**src/rtl/key_debounce.sv**
```systemverilog
// rtl/key_debounce.sv - four-key synchronizer, debouncer and press/release/long-press pulse generator
// Long-press detection is compiled in only when KEY_LONG_PRESS_EN is defined.
module key_debounce #(
    parameter int DEB_CNT  = 999_999,
    parameter int LONG_CNT = 49_999_999
) (
    input  logic       sys_clk_50M,
    input  logic       rst_n,
    input  logic [3:0] key,
    output logic [3:0] key_level,
    output logic [3:0] key_press,
    output logic [3:0] key_release,
    output logic [3:0] key_long
);

    localparam int DW = (DEB_CNT < 1) ? 1 : $clog2(DEB_CNT + 1);
    localparam logic [DW-1:0] DEB_MAX = DW'(DEB_CNT);

    typedef enum logic [1:0] {
        RELEASED,
        PRESS_FILT,
        PRESSED,
        REL_FILT
    } state_t;

    // Synchronizer holds raw (active-low) key values, so reset to all-released.
    logic [3:0] sync1_q;
    logic [3:0] sync2_q;
    logic [3:0] ks;

    always_ff @(posedge sys_clk_50M or negedge rst_n) begin
        if (!rst_n) begin
            sync1_q <= 4'hF;
            sync2_q <= 4'hF;
        end else begin
            sync1_q <= key;
            sync2_q <= sync1_q;
        end
    end

    assign ks = ~sync2_q;

    for (genvar i = 0; i < 4; i++) begin : g_key
        state_t        state_q, state_d;
        logic [DW-1:0] dcnt_q, dcnt_d;
        logic          level_q, level_d;
        logic          press_q, press_d;
        logic          rel_q, rel_d;

        always_comb begin
            state_d = state_q;
            dcnt_d  = dcnt_q;
            level_d = level_q;
            press_d = 1'b0;
            rel_d   = 1'b0;
            case (state_q)
                RELEASED: begin
                    if (ks[i]) begin
                        dcnt_d  = '0;
                        state_d = PRESS_FILT;
                    end
                end
                PRESS_FILT: begin
                    if (!ks[i]) begin
                        dcnt_d  = '0;
                        state_d = RELEASED;
                    end else if (dcnt_q == DEB_MAX) begin
                        dcnt_d  = '0;
                        state_d = PRESSED;
                        level_d = 1'b1;
                        press_d = 1'b1;
                    end else begin
                        dcnt_d = dcnt_q + DW'(1);
                    end
                end
                PRESSED: begin
                    if (!ks[i]) begin
                        dcnt_d  = '0;
                        state_d = REL_FILT;
                    end
                end
                REL_FILT: begin
                    if (ks[i]) begin
                        dcnt_d  = '0;
                        state_d = PRESSED;
                    end else if (dcnt_q == DEB_MAX) begin
                        dcnt_d  = '0;
                        state_d = RELEASED;
                        level_d = 1'b0;
                        rel_d   = 1'b1;
                    end else begin
                        dcnt_d = dcnt_q + DW'(1);
                    end
                end
                default: begin
                    dcnt_d  = '0;
                    state_d = RELEASED;
                end
            endcase
        end

        always_ff @(posedge sys_clk_50M or negedge rst_n) begin
            if (!rst_n) begin
                state_q <= RELEASED;
                dcnt_q  <= '0;
                level_q <= 1'b0;
                press_q <= 1'b0;
                rel_q   <= 1'b0;
            end else begin
                state_q <= state_d;
                dcnt_q  <= dcnt_d;
                level_q <= level_d;
                press_q <= press_d;
                rel_q   <= rel_d;
            end
        end

        assign key_level[i]   = level_q;
        assign key_press[i]   = press_q;
        assign key_release[i] = rel_q;

`ifdef KEY_LONG_PRESS_EN
        localparam int HW = $clog2(LONG_CNT + 2);
        localparam logic [HW-1:0] HOLD_MAX = HW'(LONG_CNT);
        localparam logic [HW-1:0] HOLD_SAT = HW'(LONG_CNT + 1);

        logic [HW-1:0] hcnt_q, hcnt_d;
        logic          long_q, long_d;

        // hcnt parks one past LONG_CNT so the equality pulse fires only once per hold.
        always_comb begin
            hcnt_d = hcnt_q;
            long_d = 1'b0;
            if (state_q == PRESS_FILT && state_d == PRESSED) begin
                hcnt_d = '0;
            end else if ((state_q == PRESSED || state_q == REL_FILT) && hcnt_q != HOLD_SAT) begin
                hcnt_d = hcnt_q + HW'(1);
                long_d = (hcnt_q == HOLD_MAX);
            end
        end

        always_ff @(posedge sys_clk_50M or negedge rst_n) begin
            if (!rst_n) begin
                hcnt_q <= '0;
                long_q <= 1'b0;
            end else begin
                hcnt_q <= hcnt_d;
                long_q <= long_d;
            end
        end

        assign key_long[i] = long_q;
`else
        assign key_long[i] = 1'b0;
`endif
    end

endmodule

```
**config.mk**
```make
export PLATFORM = ihp-sg13g2
export DESIGN_NAME = key_debounce
export DESIGN_NICKNAME = d
export VERILOG_FILES = /design/src/rtl/key_debounce.sv
export SDC_FILE = /design/constraint.sdc
export NUM_CORES = 1
export LEC_CHECK = 0
export ABC_CLOCK_PERIOD_IN_PS = 3700
export BUFFER_PORTS_ARGS = -buffer_cell sg13g2_buf_2
export CORE_MARGIN = 24
export CORE_UTILIZATION = 37
export DETAILED_ROUTE_END_ITERATION = 7
export PLACE_DENSITY_LB_ADDON = 0.08
export SYNTH_ARGS = -nofsm -noshare
export SYNTH_HDL_FRONTEND = slang
export SYNTH_SLANG_ARGS = --single-unit
```
**constraint.sdc**
```tcl
create_clock -name sys_clk_50M -period 3.7 [get_ports sys_clk_50M]
set_clock_uncertainty 0.05 [all_clocks]
set_input_delay 0.74 -clock sys_clk_50M [delete_from_list [all_inputs] [get_ports sys_clk_50M]]
set_output_delay 0.74 -clock sys_clk_50M [all_outputs]
set_load 0.05 [all_outputs]
```
==> summary.md, run 1 <==
| Metric | Value |
|---|---|
| Sequential group share of total power | 58.9% |
| Synth Register Bits | 108 |
| Final core occ | 40.0% |
| Design Area, Final | 11,400 µm² |
| Worst R2R Start | g_key[2].dcnt_q[1] |
| Diode count | 0 |
| Post-CTS Setup Repair Bufs | 0 |
| Cell Area, Synth | 10,800 µm² |
| Clk sinks | 108 |
| Least-Margin Pin Slew | around 470 ps |
| Global placement routability congestion | 0.499 |
| Largest net degree at the start of global routing | 17 |
| Footprint of the multi-input gates | 4610 µm² |
| Critical Path Start Type | flip-flop |
| Htree depth | 4 |
| Pwr dens | between 200 and 250 nW/µm² |
| Number of buffers created by CTS | 17 |
| Die H | 219 µm |
| Kind of critical path | reg -> reg |
| Total Wirelength | about 17 mm |
| Rel. slew slack | 81.2% |
| Crit path DAT | 1830 ps |
| Clock buffer depth | 2 |
| Die area | 47,900 µm² |
| CTS tree | done |
| Primary FF master, synth | dfrbpq_1 |
| Skew-Pair Late Insertion Delay | slightly above 300 ps |
| DR iter-0 viols | 190 |
| Lkg Pwr | 1120 nW |
| Share of layout cells above drive strength 1 | 7.74% |
| GR Layer Usage Metal4 | 0% |
| Avg WL per Cell | 24.6 µm |
| CP endpoint kind | flip-flop |
| Final antenna-violating net count | 0 |
| Initial Utilization | about two fifths |
| Outcome | complete, but fails checks |
| Initial antenna violation count | 0 |
| Dpl cells | about 660 |
| Worst Path Required | 3830 ps |
| Final worst setup slack | 2000 ps |
| Well Taps | 0 |
| Drt first pass iters | 4 |
| Net Sw Frac | 17.4% |
| Hold EP | sync2_q[2] |
| Net Sw Power | 490 µW |
| GRT busiest layer | Metal2 |
| Routed vias/inst | between 6 and 7 |
| Root Driver | buf_8 |
| Post-cts sizing count | 0 |
| Dpl ws | 1890 ps |
| Synth cell types | 32 |
| Fillers | 1,742 |
| Max-cap violations | 0 |
| Gr usage total | between 4 and 5% |
| Hold Slack | 143 ps |
| Setup TNS Final | 0 ps |
| Setup slack, reg-to-reg | 2000 ps |
| DR vias | ~4,500 |
| Period minus WS final | 1700 ps |
| Row count | 44 |
| Reg2reg end | g_key[2].level_q |
| Non-filler cells, final | 685 |
| Final hold violations | 0 |
| RSZ-0062 raised after global routing | false |
| Final #Nets | 689 |
| Max VDD drop | 3110 µV |
| Hold Buf Count CTS | 0 |
| Worst-path clk slew | about 30 ps |
| Layout area overhead | 5.22% |
| Worst min-delay path class | reg -> reg |
| Io pins | 22 |
| Metal3 track demand over resource | 7.96% |
| Register area | around 5300 µm² |
| Number of cells on the worst reg-to-reg path | 6 |
| Internal Power | 2.32 mW |
| Most common cell after layout, fill and taps aside | dfrbpq_1 |
| Yosys warns | 1 |
| Achievable Freq | around 0.59 GHz |
| Final Power | 2.81 mW |
| CP Max Fanout | 8 |
| Finish-stage setup viols | 0 |
| Number of buffers added on ports | 17 |
| Number of global-route vias before repair | 4,658 |
| Comb pwr share | around 6% |
| Number of remaining DRC errors | 0 |
| Critical hold path startpoint | sync1_q[2] |
| First-pass GRT wire length | 27.6 mm |
| Failing checks | fanout limit |
| Seq/Total Area, Yosys | between 40 and 50% |
| Max-slew violations | 0 |
| Max-fanout violation count | 1 |
| Final Cycle Share | 45.9% |
| Die X-Extent | 219 µm |
| Core ar. | approximately 28,000 µm² |
| Syn Inst Count | 668 |
| Final HPWL DP | 12.5 mm |
| Commonest cells after routing, fill and taps aside | 108 x dfrbpq_1, 57 x nor2_1, 57 x nand2_1 |
| Grt ovf | 0 |
| Placed cell areas | 10,600 µm² |
| Clk pwr share | a little over a third |
| Grt Metal2 use | 11.8% |
| Depth of the worst hold-timing path | 0 |
| Synth Area per Inst | between 15 and 20 µm² |
power groups by stage:
stage / registers, mW / logic [mW] / clock network [mW]
2_1_floorplan: 1.66 / 0.145 / 0
3_3_place_gp: 1.67 / 0.172 / 0
3_5_place_dp: 1.67 / 0.172 / 0
4_1_cts: 1.66 / 0.173 / 1.01
5_1_grt: 1.66 / 0.196 / 1.06
6_report: 1.66 / 0.171 / 0.985
how the worst max path moves through the flow:
stage | to | startpoint | cells past startpoint
global route | g_key[2].level_q | g_key[2].dcnt_q[0] | 6
floorplan | g_key[3].dcnt_q[18] | g_key[3].dcnt_q[0] | 7
global placement | g_key[1].dcnt_q[8] | rst_n | 4
detailed placement | g_key[1].dcnt_q[13] | rst_n | 4
CTS | g_key[2].level_q | g_key[2].dcnt_q[1] | 6
finish | g_key[2].level_q | g_key[2].dcnt_q[1] | 6
synth_stat cells, types with 8 or more instances:
library cell | instances | area share, %
a21oi_1 | 16 | 1.3
and2_1 | 12 | 1.0
and4_1 | 11 | 1.5
a22oi_1 | 12 | 1.2
dfrbpq_1 | 108 | 49
o21ai_1 | 53 | 4.4
buf_4 | 9 | 1.2
nand4_1 | 44 | 4.4
inv_1 | 39 | 2.0
nand2_1 | 57 | 3.8
xor2_1 | 21 | 2.8
nor4_2 | 9 | 1.8
nor4_1 | 11 | 1.1
and3_1 | 9 | 1.1
nand3_1 | 54 | 4.5
xnor2_1 | 22 | 3.0
nand2b_1 | 8 | 0.67
buf_1 | 35 | 2.3
nor2_1 | 57 | 3.8
buf_2 | 16 | 1.3
nand3b_1 | 10 | 1.2
nor3_1 | 12 | 1.0
layout make-up:
cell class	instances	area share, %
clock buffers	17	6.59
multi-input cells	453	40.5
tie cells	4	0.255
flip-flops and latches	108	46.5
inverters	39	1.87
clock inverters	4	0.191
repair buffers	60	4.10
metal layers:
metal	routed length [µm]	part of all wire, %	vias to the layer above
Metal1	-	-	2399
Metal2	9110	54	2083
Metal3	7670	45	30
Metal4	87	0.52	0
Metal5	0	0	-
state kept, by name, summed over array words and instances (netlist names):
name / cells
g_key.dcnt_q: 80
g_key.press_q: 4
sync2_q: 4
g_key.state_q: 8
g_key.level_q: 4
g_key.rel_q: 4
sync1_q: 4
worst max-delay path, stage by stage (launching register included):
cell and delay (ps):
dfrbpq_1 230, nand4_1 430, nor2_2 230, nand4_1 210
buf_1 210, or4_1 190, nand3_1 40
logic make-up after synthesis:
kind of cell           count (synthesis)  synth area share (%)
XOR/XNOR                              43                  5.77
AND/OR/NAND/NOR                      323                  29.1
AO/OA/AOI/OAI                         87                  7.71
other                                  1                0.0671
flip-flops                           108                  48.9
buffers and inverters                106                  8.39
No activity file was read; power rests on OpenSTA's default activity.
==> run 2: changes to the inputs <==
- ABC_CLOCK_PERIOD_IN_PS: 3700 -> 1740
- clock period: 3.7 -> 1.74 ns (I/O delays scaled with it)
==> run 2 against run 1 <==
Effect of this change:
- the run still ends with fanout limit unresolved
- sequential power increased by 110%
- final cell count increased by 1.6%
- non-clock buffer count increased by 11
==> summary.md, run 2 (synthesis gave the netlist of run 1 again) <==
| Metric | Value |
|---|---|
| CP bufs+invs | 1 (unchanged) |
| Global placement routability congestion | 0.478 (-4.2%) |
| Setup TNS Final | 0 ps (unchanged) |
| Layout area overhead | 6.02% |
| Initial Utilization | 38.0% (unchanged) |
| CP endpoint kind | flip-flop |
| Avg WL per Cell | 24.1 µm (-2.1%) |
| Crit path DAT | 1660 ps (-170 ps) |
| Final #Nets | 700 (+1.6%) |
| Biggest registers after layout | g_key.dcnt_q: 80 flops, g_key.state_q: 8 flops |
| Achievable Freq | 0.652 GHz (+11%) |
| WL Metal4 | 162 µm (+86%) |
| CTS tree | done |
| Row count | 44 (unchanged) |
| Worst min-delay path class | in -> reg |
| Post-cts sizing count | 0 (unchanged) |
| RSZ-0062 raised after global routing | false |
| Skew-Pair Late Insertion Delay | 300 ps (about the same) |
| DR iter-0 viols | 221 (+16%) |
| Max VDD drop | 7980 µV (+160%) |
| Number of buffers created by CTS | 17 (unchanged) |
| Period minus WS final | 1530 ps (-164 ps) |
| Critical-path top delay cell | nor3_1 |
| Failing checks | fanout limit |
| Max-fanout violation count | 1 (unchanged) |
| Routed vias/inst | 6.53 (-0.80%) |
| Die area | 47,900 µm² (unchanged) |
| Drt first pass iters | 4 (unchanged) |
| Final antenna-violating net count | 0 (unchanged) |
| Post-CTS Setup Repair Bufs | 0 (unchanged) |
| Largest reg by FF count | g_key.dcnt_q |
| Net Sw Power | 1.06 mW (+120%) |
| Number of remaining DRC errors | 0 (unchanged) |
| Pwr dens | 523 nW/µm² (+110%) |
| Max-cap violations | 0 (unchanged) |
| Final Power | 6.00 mW (+110%) |
| Worst-path clk slew | 30 ps (about the same) |
| Final core occ | 40.3% (+0.31 points) |
| Largest net degree at the start of global routing | 17 (unchanged) |
| Clock buffer depth | 2 (unchanged) |
| Clk pwr share | 35.2% (+0.2 points) |
| Worst path most repeated cell | o21ai_1 |
| Sequential group share of total power | 58.7% (-0.2 points) |
| Commonest cells after routing, fill and taps aside | 108 x dfrbpq_1, 57 x nor2_1, 57 x nand2_1 |
| Outcome | complete, but fails checks |
| Root Driver | buf_8 |
| First-pass GRT wire length | 28.2 mm (+2.1%) |
| Core ar. | 28,400 µm² (unchanged) |
| Max Used Layer | Metal4 |
| Placed cell areas | 10,700 µm² (+0.82%) |
| Least-Margin Pin Slew | 391 ps (-80.5 ps) |
| Gr usage total | 4.88% (+0.032 points) |
| Fillers | 1,754 (+0.69%) |
| Final Cycle Share | 88.2% (+42 points) |
| Total Wirelength | 16.8 mm (-0.56%) |
| Io pins | 22 (unchanged) |
| Kind of critical path | reg -> reg |
| CP max stage delay | 400 ps (-30 ps) |
| Final HPWL DP | 12.3 mm (-1.9%) |
| WL Metal3 | 7.69 mm (+0.27%) |
| Crit path max-delay family | simple AND/OR/NAND/NOR gates |
| Share of layout cells above drive strength 1 | 8.19% (+0.45 points) |
| Diode count | 0 (unchanged) |
| Number of buffers added on ports | 17 (unchanged) |
| Well Taps | 0 (unchanged) |
| Dpl ws | 183 ps (-1710 ps) |
| Critical Path Start Type | flip-flop |
| Lkg Pwr | 1110 nW (-0.65%) |
| Grt ovf | 0 (unchanged) |
| Design Area, Final | 11,500 µm² (+0.77%) |
| Finish-stage setup viols | 0 (unchanged) |
| CP Max Fanout | 6 (-2) |
| Worst Path Required | 1870 ps (-1960 ps) |
| Non-filler cells, final | 696 (+1.6%) |
| Number of global-route vias before repair | 4,669 (+0.24%) |
| Die X-Extent | 219 µm (unchanged) |
| Internal Power | 4.94 mW (+110%) |
| Dpl cells | 675 (+1.7%) |
| Net Sw Frac | 17.6% (+0.22 points) |
| Comb pwr share | 6.1% (about the same) |
| Most common cell after layout, fill and taps aside | dfrbpq_1 |
| Hold Buf Count CTS | 0 (unchanged) |
| Max reg flops | 80 (unchanged) |
| Cell chain of the critical path | nand4_1 > nor3_1 > buf_1 > a21oi_1 > o21ai_1 > o21ai_1 |
| Final worst setup slack | 206 ps (-1800 ps) |
| Htree depth | 4 (unchanged) |
| Rel. slew slack | 84.4% (+3.2 points) |
| Final hold violations | 0 (unchanged) |
| Clk sinks | 108 (unchanged) |
| Routed Metal2 length | 8.91 mm (-2.1%) |
| Die H | 219 µm (unchanged) |
| Hold Slack | 105 ps (-37.8 ps) |
| DR vias | 4,548 (+0.80%) |
| Initial antenna violation count | 0 (unchanged) |
| Max-slew violations | 0 (unchanged) |
run 2: layer usage:
| layer | track usage (%) | up-vias |
|---|---|---|
| Metal4 | 0 | 0 |
| Metal1 | - | 2431 |
| Metal2 | 11.4 | 2065 |
| Metal5 | 0 | - |
| Metal3 | 8.43 | 52 |
run 2: cell type report:
type	count	area, µm²	area share (%)
clock buffers	17	749	6.54
clock inverters	4	21.8	0.190
inverters	39	212	1.85
multi-input cells	453	4610	40.2
flip-flops and latches	108	5290	46.1
tie cells	4	29.0	0.253
repair buffers	71	553	4.83
run 2: path summary, 6_finish.rpt:
path / slack [ps] / end / cells past startpoint / from
setup / recovery: 210 / g_key[3].dcnt_q[12] / 6 / g_key[3].dcnt_q[1]
hold / removal: 110 / sync1_q[0] / 2 / key[0]
setup reg to reg: 210 / g_key[3].dcnt_q[12] / 6 / g_key[3].dcnt_q[1]
hold reg to reg: 140 / sync2_q[1] / 0 / sync1_q[1]
max in group asynchronous: 910 / g_key[0].dcnt_q[4] / 3 / rst_n
min in group asynchronous: 260 / g_key[3].dcnt_q[16] / 1 / rst_n
run 2: worst register-to-register path, stage delays in order, from the launching register on:
cell	delay, ps
dfrbpq_1	240
nand4_1	290
nor3_1	400
buf_1	200
a21oi_1	80
o21ai_1	100
o21ai_1	60
run 2: power by group through the flow:
| stage | Clock, mW | Sequential [mW] | Combinational, mW |
|---|---|---|---|
| after floorplan | 0 | 3.52 | 0.308 |
| after global placement | 0 | 3.55 | 0.368 |
| after detailed placement | 0 | 3.56 | 0.373 |
| after CTS | 2.17 | 3.52 | 0.373 |
| after global routing | 2.26 | 3.54 | 0.422 |
| final | 2.11 | 3.52 | 0.367 |
==> run 3: changes to the inputs <==
- ABC_AREA: not set -> 1
- CORE_MARGIN: 24 -> 25
==> run 3 against run 2 <==
Effect of this change:
- the flow still finishes with violations (fanout limit)
- clock power is essentially flat
- worst hold slack better by 0.52 ps
- critical endpoint is now g_key[0].dcnt_q[19]
- core utilization increased by 2.9 points
- sequential cell count unchanged
- maximum frequency is 4.9% lower
- via count is 11% lower
- sequential share of layout area is 3.7 points higher
- non-clock buffer count shrank 2
==> summary.md, run 3 <==
| Metric | Value |
|---|---|
| Crit path DAT | 1730 ps (+70 ps) |
| Layout area overhead | 13.1% |
| Clk sinks | 108 (unchanged) |
| Final #Nets | 691 (-1.3%) |
| Failing checks | fanout limit |
| Most common cell after layout, fill and taps aside | dfrbpq_1 |
| Well Taps | 0 (unchanged) |
| Synth Register Bits | 108 (unchanged) |
| Max-cap violations | 0 (unchanged) |
| Routed Metal2 length | 7.73 mm (-13%) |
| Htree depth | 4 (unchanged) |
| DR iter-0 viols | 115 (-48%) |
| Dpl ws | 63.7 ps (-119 ps) |
| Share of the synthesized area in the top cell type | 56.4% (+7.5 points) |
| DR vias | 4,048 (-11%) |
| Most common cell in the netlist | dfrbpq_1 |
| Final hold violations | 0 (unchanged) |
| Number of buffers added on ports | 17 (unchanged) |
| Max reg flops | 80 (unchanged) |
| Routed vias/inst | 5.89 (-9.8%) |
| CP Max Fanout | 4 (-2) |
| Period minus WS final | 1610 ps (+79.5 ps) |
| Footprint of the multi-input gates | 3440 µm² (-25%) |
| Lkg Pwr | 917 nW (-17%) |
| Io pins | 22 (unchanged) |
| Global placement routability congestion | 0.458 (-4.2%) |
| Gr usage total | 4.54% (-0.34 points) |
| Root Driver | buf_8 |
| Cell Area, Synth | 9380 µm² (-13%) |
| Synth Area per Inst | 15.2 µm² (-5.9%) |
| Initial antenna violation count | 0 (unchanged) |
| Biggest registers after layout | g_key.dcnt_q: 80 flops, g_key.state_q: 8 flops |
| Max-fanout violation count | 1 (unchanged) |
| Avg WL per Cell | 20.8 µm (-14%) |
| Commonest cells in the netlist | 108 x dfrbpq_1, 99 x inv_1, 97 x nor2_1 |
| Hold Slack | 106 ps (+0.518 ps) |
| Kind of critical path | reg -> reg |
| Outcome | complete, but fails checks |
| Drt first pass iters | 4 (unchanged) |
| Total Wirelength | 14.3 mm (-15%) |
| Seq/Total Area, Yosys | 56.4% (+7.5 points) |
| Final antenna-violating net count | 0 (unchanged) |
| Worst min-delay path class | in -> reg |
| Number of remaining DRC errors | 0 (unchanged) |
| Final worst setup slack | 126 ps (-79.5 ps) |
| Commonest cells after routing, fill and taps aside | 107 x dfrbpq_1, 103 x inv_1, 95 x nor2_1 |
| Achievable Freq | 0.620 GHz (-4.9%) |
| Max VDD drop | 6060 µV (-24%) |
| First-pass GRT wire length | 24.1 mm (-15%) |
| Largest reg by FF count | g_key.dcnt_q |
| CP bufs+invs | 3 (+2) |
| CTS tree | done |
| Critical-path top delay cell | dfrbpq_2 |
| Syn Inst Count | 616 (-7.8%) |
| Row count | 41 (-6.8%) |
| Diode count | 0 (unchanged) |
| Synth top area cells | dfrbpq_1 56%, nor2_1 7.5%, inv_1 5.7% |
| Skew-Pair Late Insertion Delay | 300 ps (about the same) |
| Initial Utilization | 38.2% (+0.16 points) |
| Rel. slew slack | 87.0% (+2.6 points) |
| Cell chain of the critical path | inv_1 > nor3_2 > nand2_1 > inv_1 > nand2_2 > nor2_2 > nand4_1 > buf_1 > nor2_1 > nand4_1 > xor2_1 > o21ai_1 |
| Number of global-route vias before repair | 4,129 (-12%) |
| Primary FF master, synth | dfrbpq_1 |
| Core ar. | 24,500 µm² (-14%) |
| Die H | 209 µm (-4.4%) |
| Register area | 5290 µm² (about the same) |
| Largest net degree at the start of global routing | 17 (unchanged) |
| Critical Path Start Type | flip-flop |
| WL Metal4 | 114 µm (-30%) |
| Worst Path Required | 1860 ps (about the same) |
| Final HPWL DP | 10.9 mm (-11%) |
| Finish-stage setup viols | 0 (unchanged) |
| Yosys warns | 1 (unchanged) |
| Worst-path clk slew | 30 ps (about the same) |
| Final Cycle Share | 92.7% (+4.6 points) |
| Crit path max-delay family | simple AND/OR/NAND/NOR gates |
| Die area | 43,800 µm² (-8.7%) |
| CP max stage delay | 200 ps (-200 ps) |
| Pwr dens | 610 nW/µm² (+16%) |
| Max-slew violations | 0 (unchanged) |
| Number of buffers created by CTS | 17 (unchanged) |
| CP endpoint kind | flip-flop |
| Yosys top cell by area | dfrbpq_1 |
| Fillers | 1,505 (-14%) |
| Clock buffer depth | 2 (unchanged) |
| Grt ovf | 0 (unchanged) |
| Least-Margin Pin Slew | 325 ps (-65.7 ps) |
| Synth cell types | 26 (-19%) |
| WL Metal3 | 6.46 mm (-16%) |
| Share of layout cells above drive strength 1 | 9.17% (+0.98 points) |
| Die X-Extent | 209 µm (-4.4%) |
==> run 3: changes by cell type in the layout (fill, tap and decap cells not counted), sizes merged, moves of 10 or more <==
cell / previous run / this run
nand4: 44 / 20
inv: 43 / 103
nor3: 16 / 47
nor2: 62 / 99
xnor2: 22 / 3
nor4: 20 / 10
nand2: 57 / 73
xor2: 21 / 2
and4: 11 / 0
a21oi: 17 / 34
o21ai: 53 / 35
nand3: 54 / 19
==> run 3: where the power goes <==
group,switching (mW),internal (mW)
clock network,0.703,1.38
registers,0.0596,3.58
logic,0.533,0.206
total,1.30,5.17
==> run 3: repair_timing <==
item                       in CTS  in global routing
setup buffers                   0                  5
setup endpoints to repair       0                 16
hold buffers                    0                  0
resized for setup               0                 14
==> run 3: cell families (layout without fill, tap and decap cells) <==
group	count (synthesis)	count (layout)	share of synthesized area, %
multiplexers	1	1	0.193
XOR/XNOR	5	5	0.774
buffers and inverters	121	189	7.45
AO/OA/AOI/OAI	76	76	7.64
AND/OR/NAND/NOR	304	304	27.5
flip-flops	108	108	56.4
other	1	4	0.0774
==> run 3: metrics by stage <==
stage | TNS [ps] | total power, mW | std cells | util [%] | area (µm²)
final | 0 | 6.47 | 687 | 43.2 | 10600
after floorplan | 0 | 4.15 | 619 | - | 9400
after CTS | 0 | 6.53 | 682 | 42.8 | 10500
after global routing | -58.6 | 6.74 | 687 | 43.2 | 10600
after detailed placement | 0 | 4.42 | 661 | 39.7 | 9750
after global placement | 0 | 4.41 | 661 | 39.7 | 9750
==> run 3: path summary, 6_finish.rpt <==
check,slack (ps),depth (start not counted),end,from
max in group asynchronous,950,3,g_key[0].dcnt_q[19],rst_n
hold / removal,110,2,sync1_q[1],key[1]
hold reg to reg,140,0,sync2_q[3],sync1_q[3]
min in group asynchronous,220,1,g_key[1].dcnt_q[12],rst_n
setup / recovery,130,12,g_key[0].dcnt_q[19],g_key[0].dcnt_q[0]
setup reg to reg,130,12,g_key[0].dcnt_q[19],g_key[0].dcnt_q[0]
==> run 3: routing by layer <==
layer	share of wire, %	up-vias	GRT usage (%)
Metal5	0	-	0
Metal4	0.80	2	0
Metal1	-	2207	-
Metal2	54	1812	10.9
Metal3	45	27	7.60
==> run 3: cell type report <==
cell class                      instances  share of cell area (%)
Clock buffer                           17                    7.06
Clock inverter                          4                   0.205
Inverter                               99                    5.08
Multi-Input combinational cell        386                    32.4
Sequential cell                       108                    49.9
Tie cell                                4                   0.274
Timing Repair Buffer                   69                    5.11
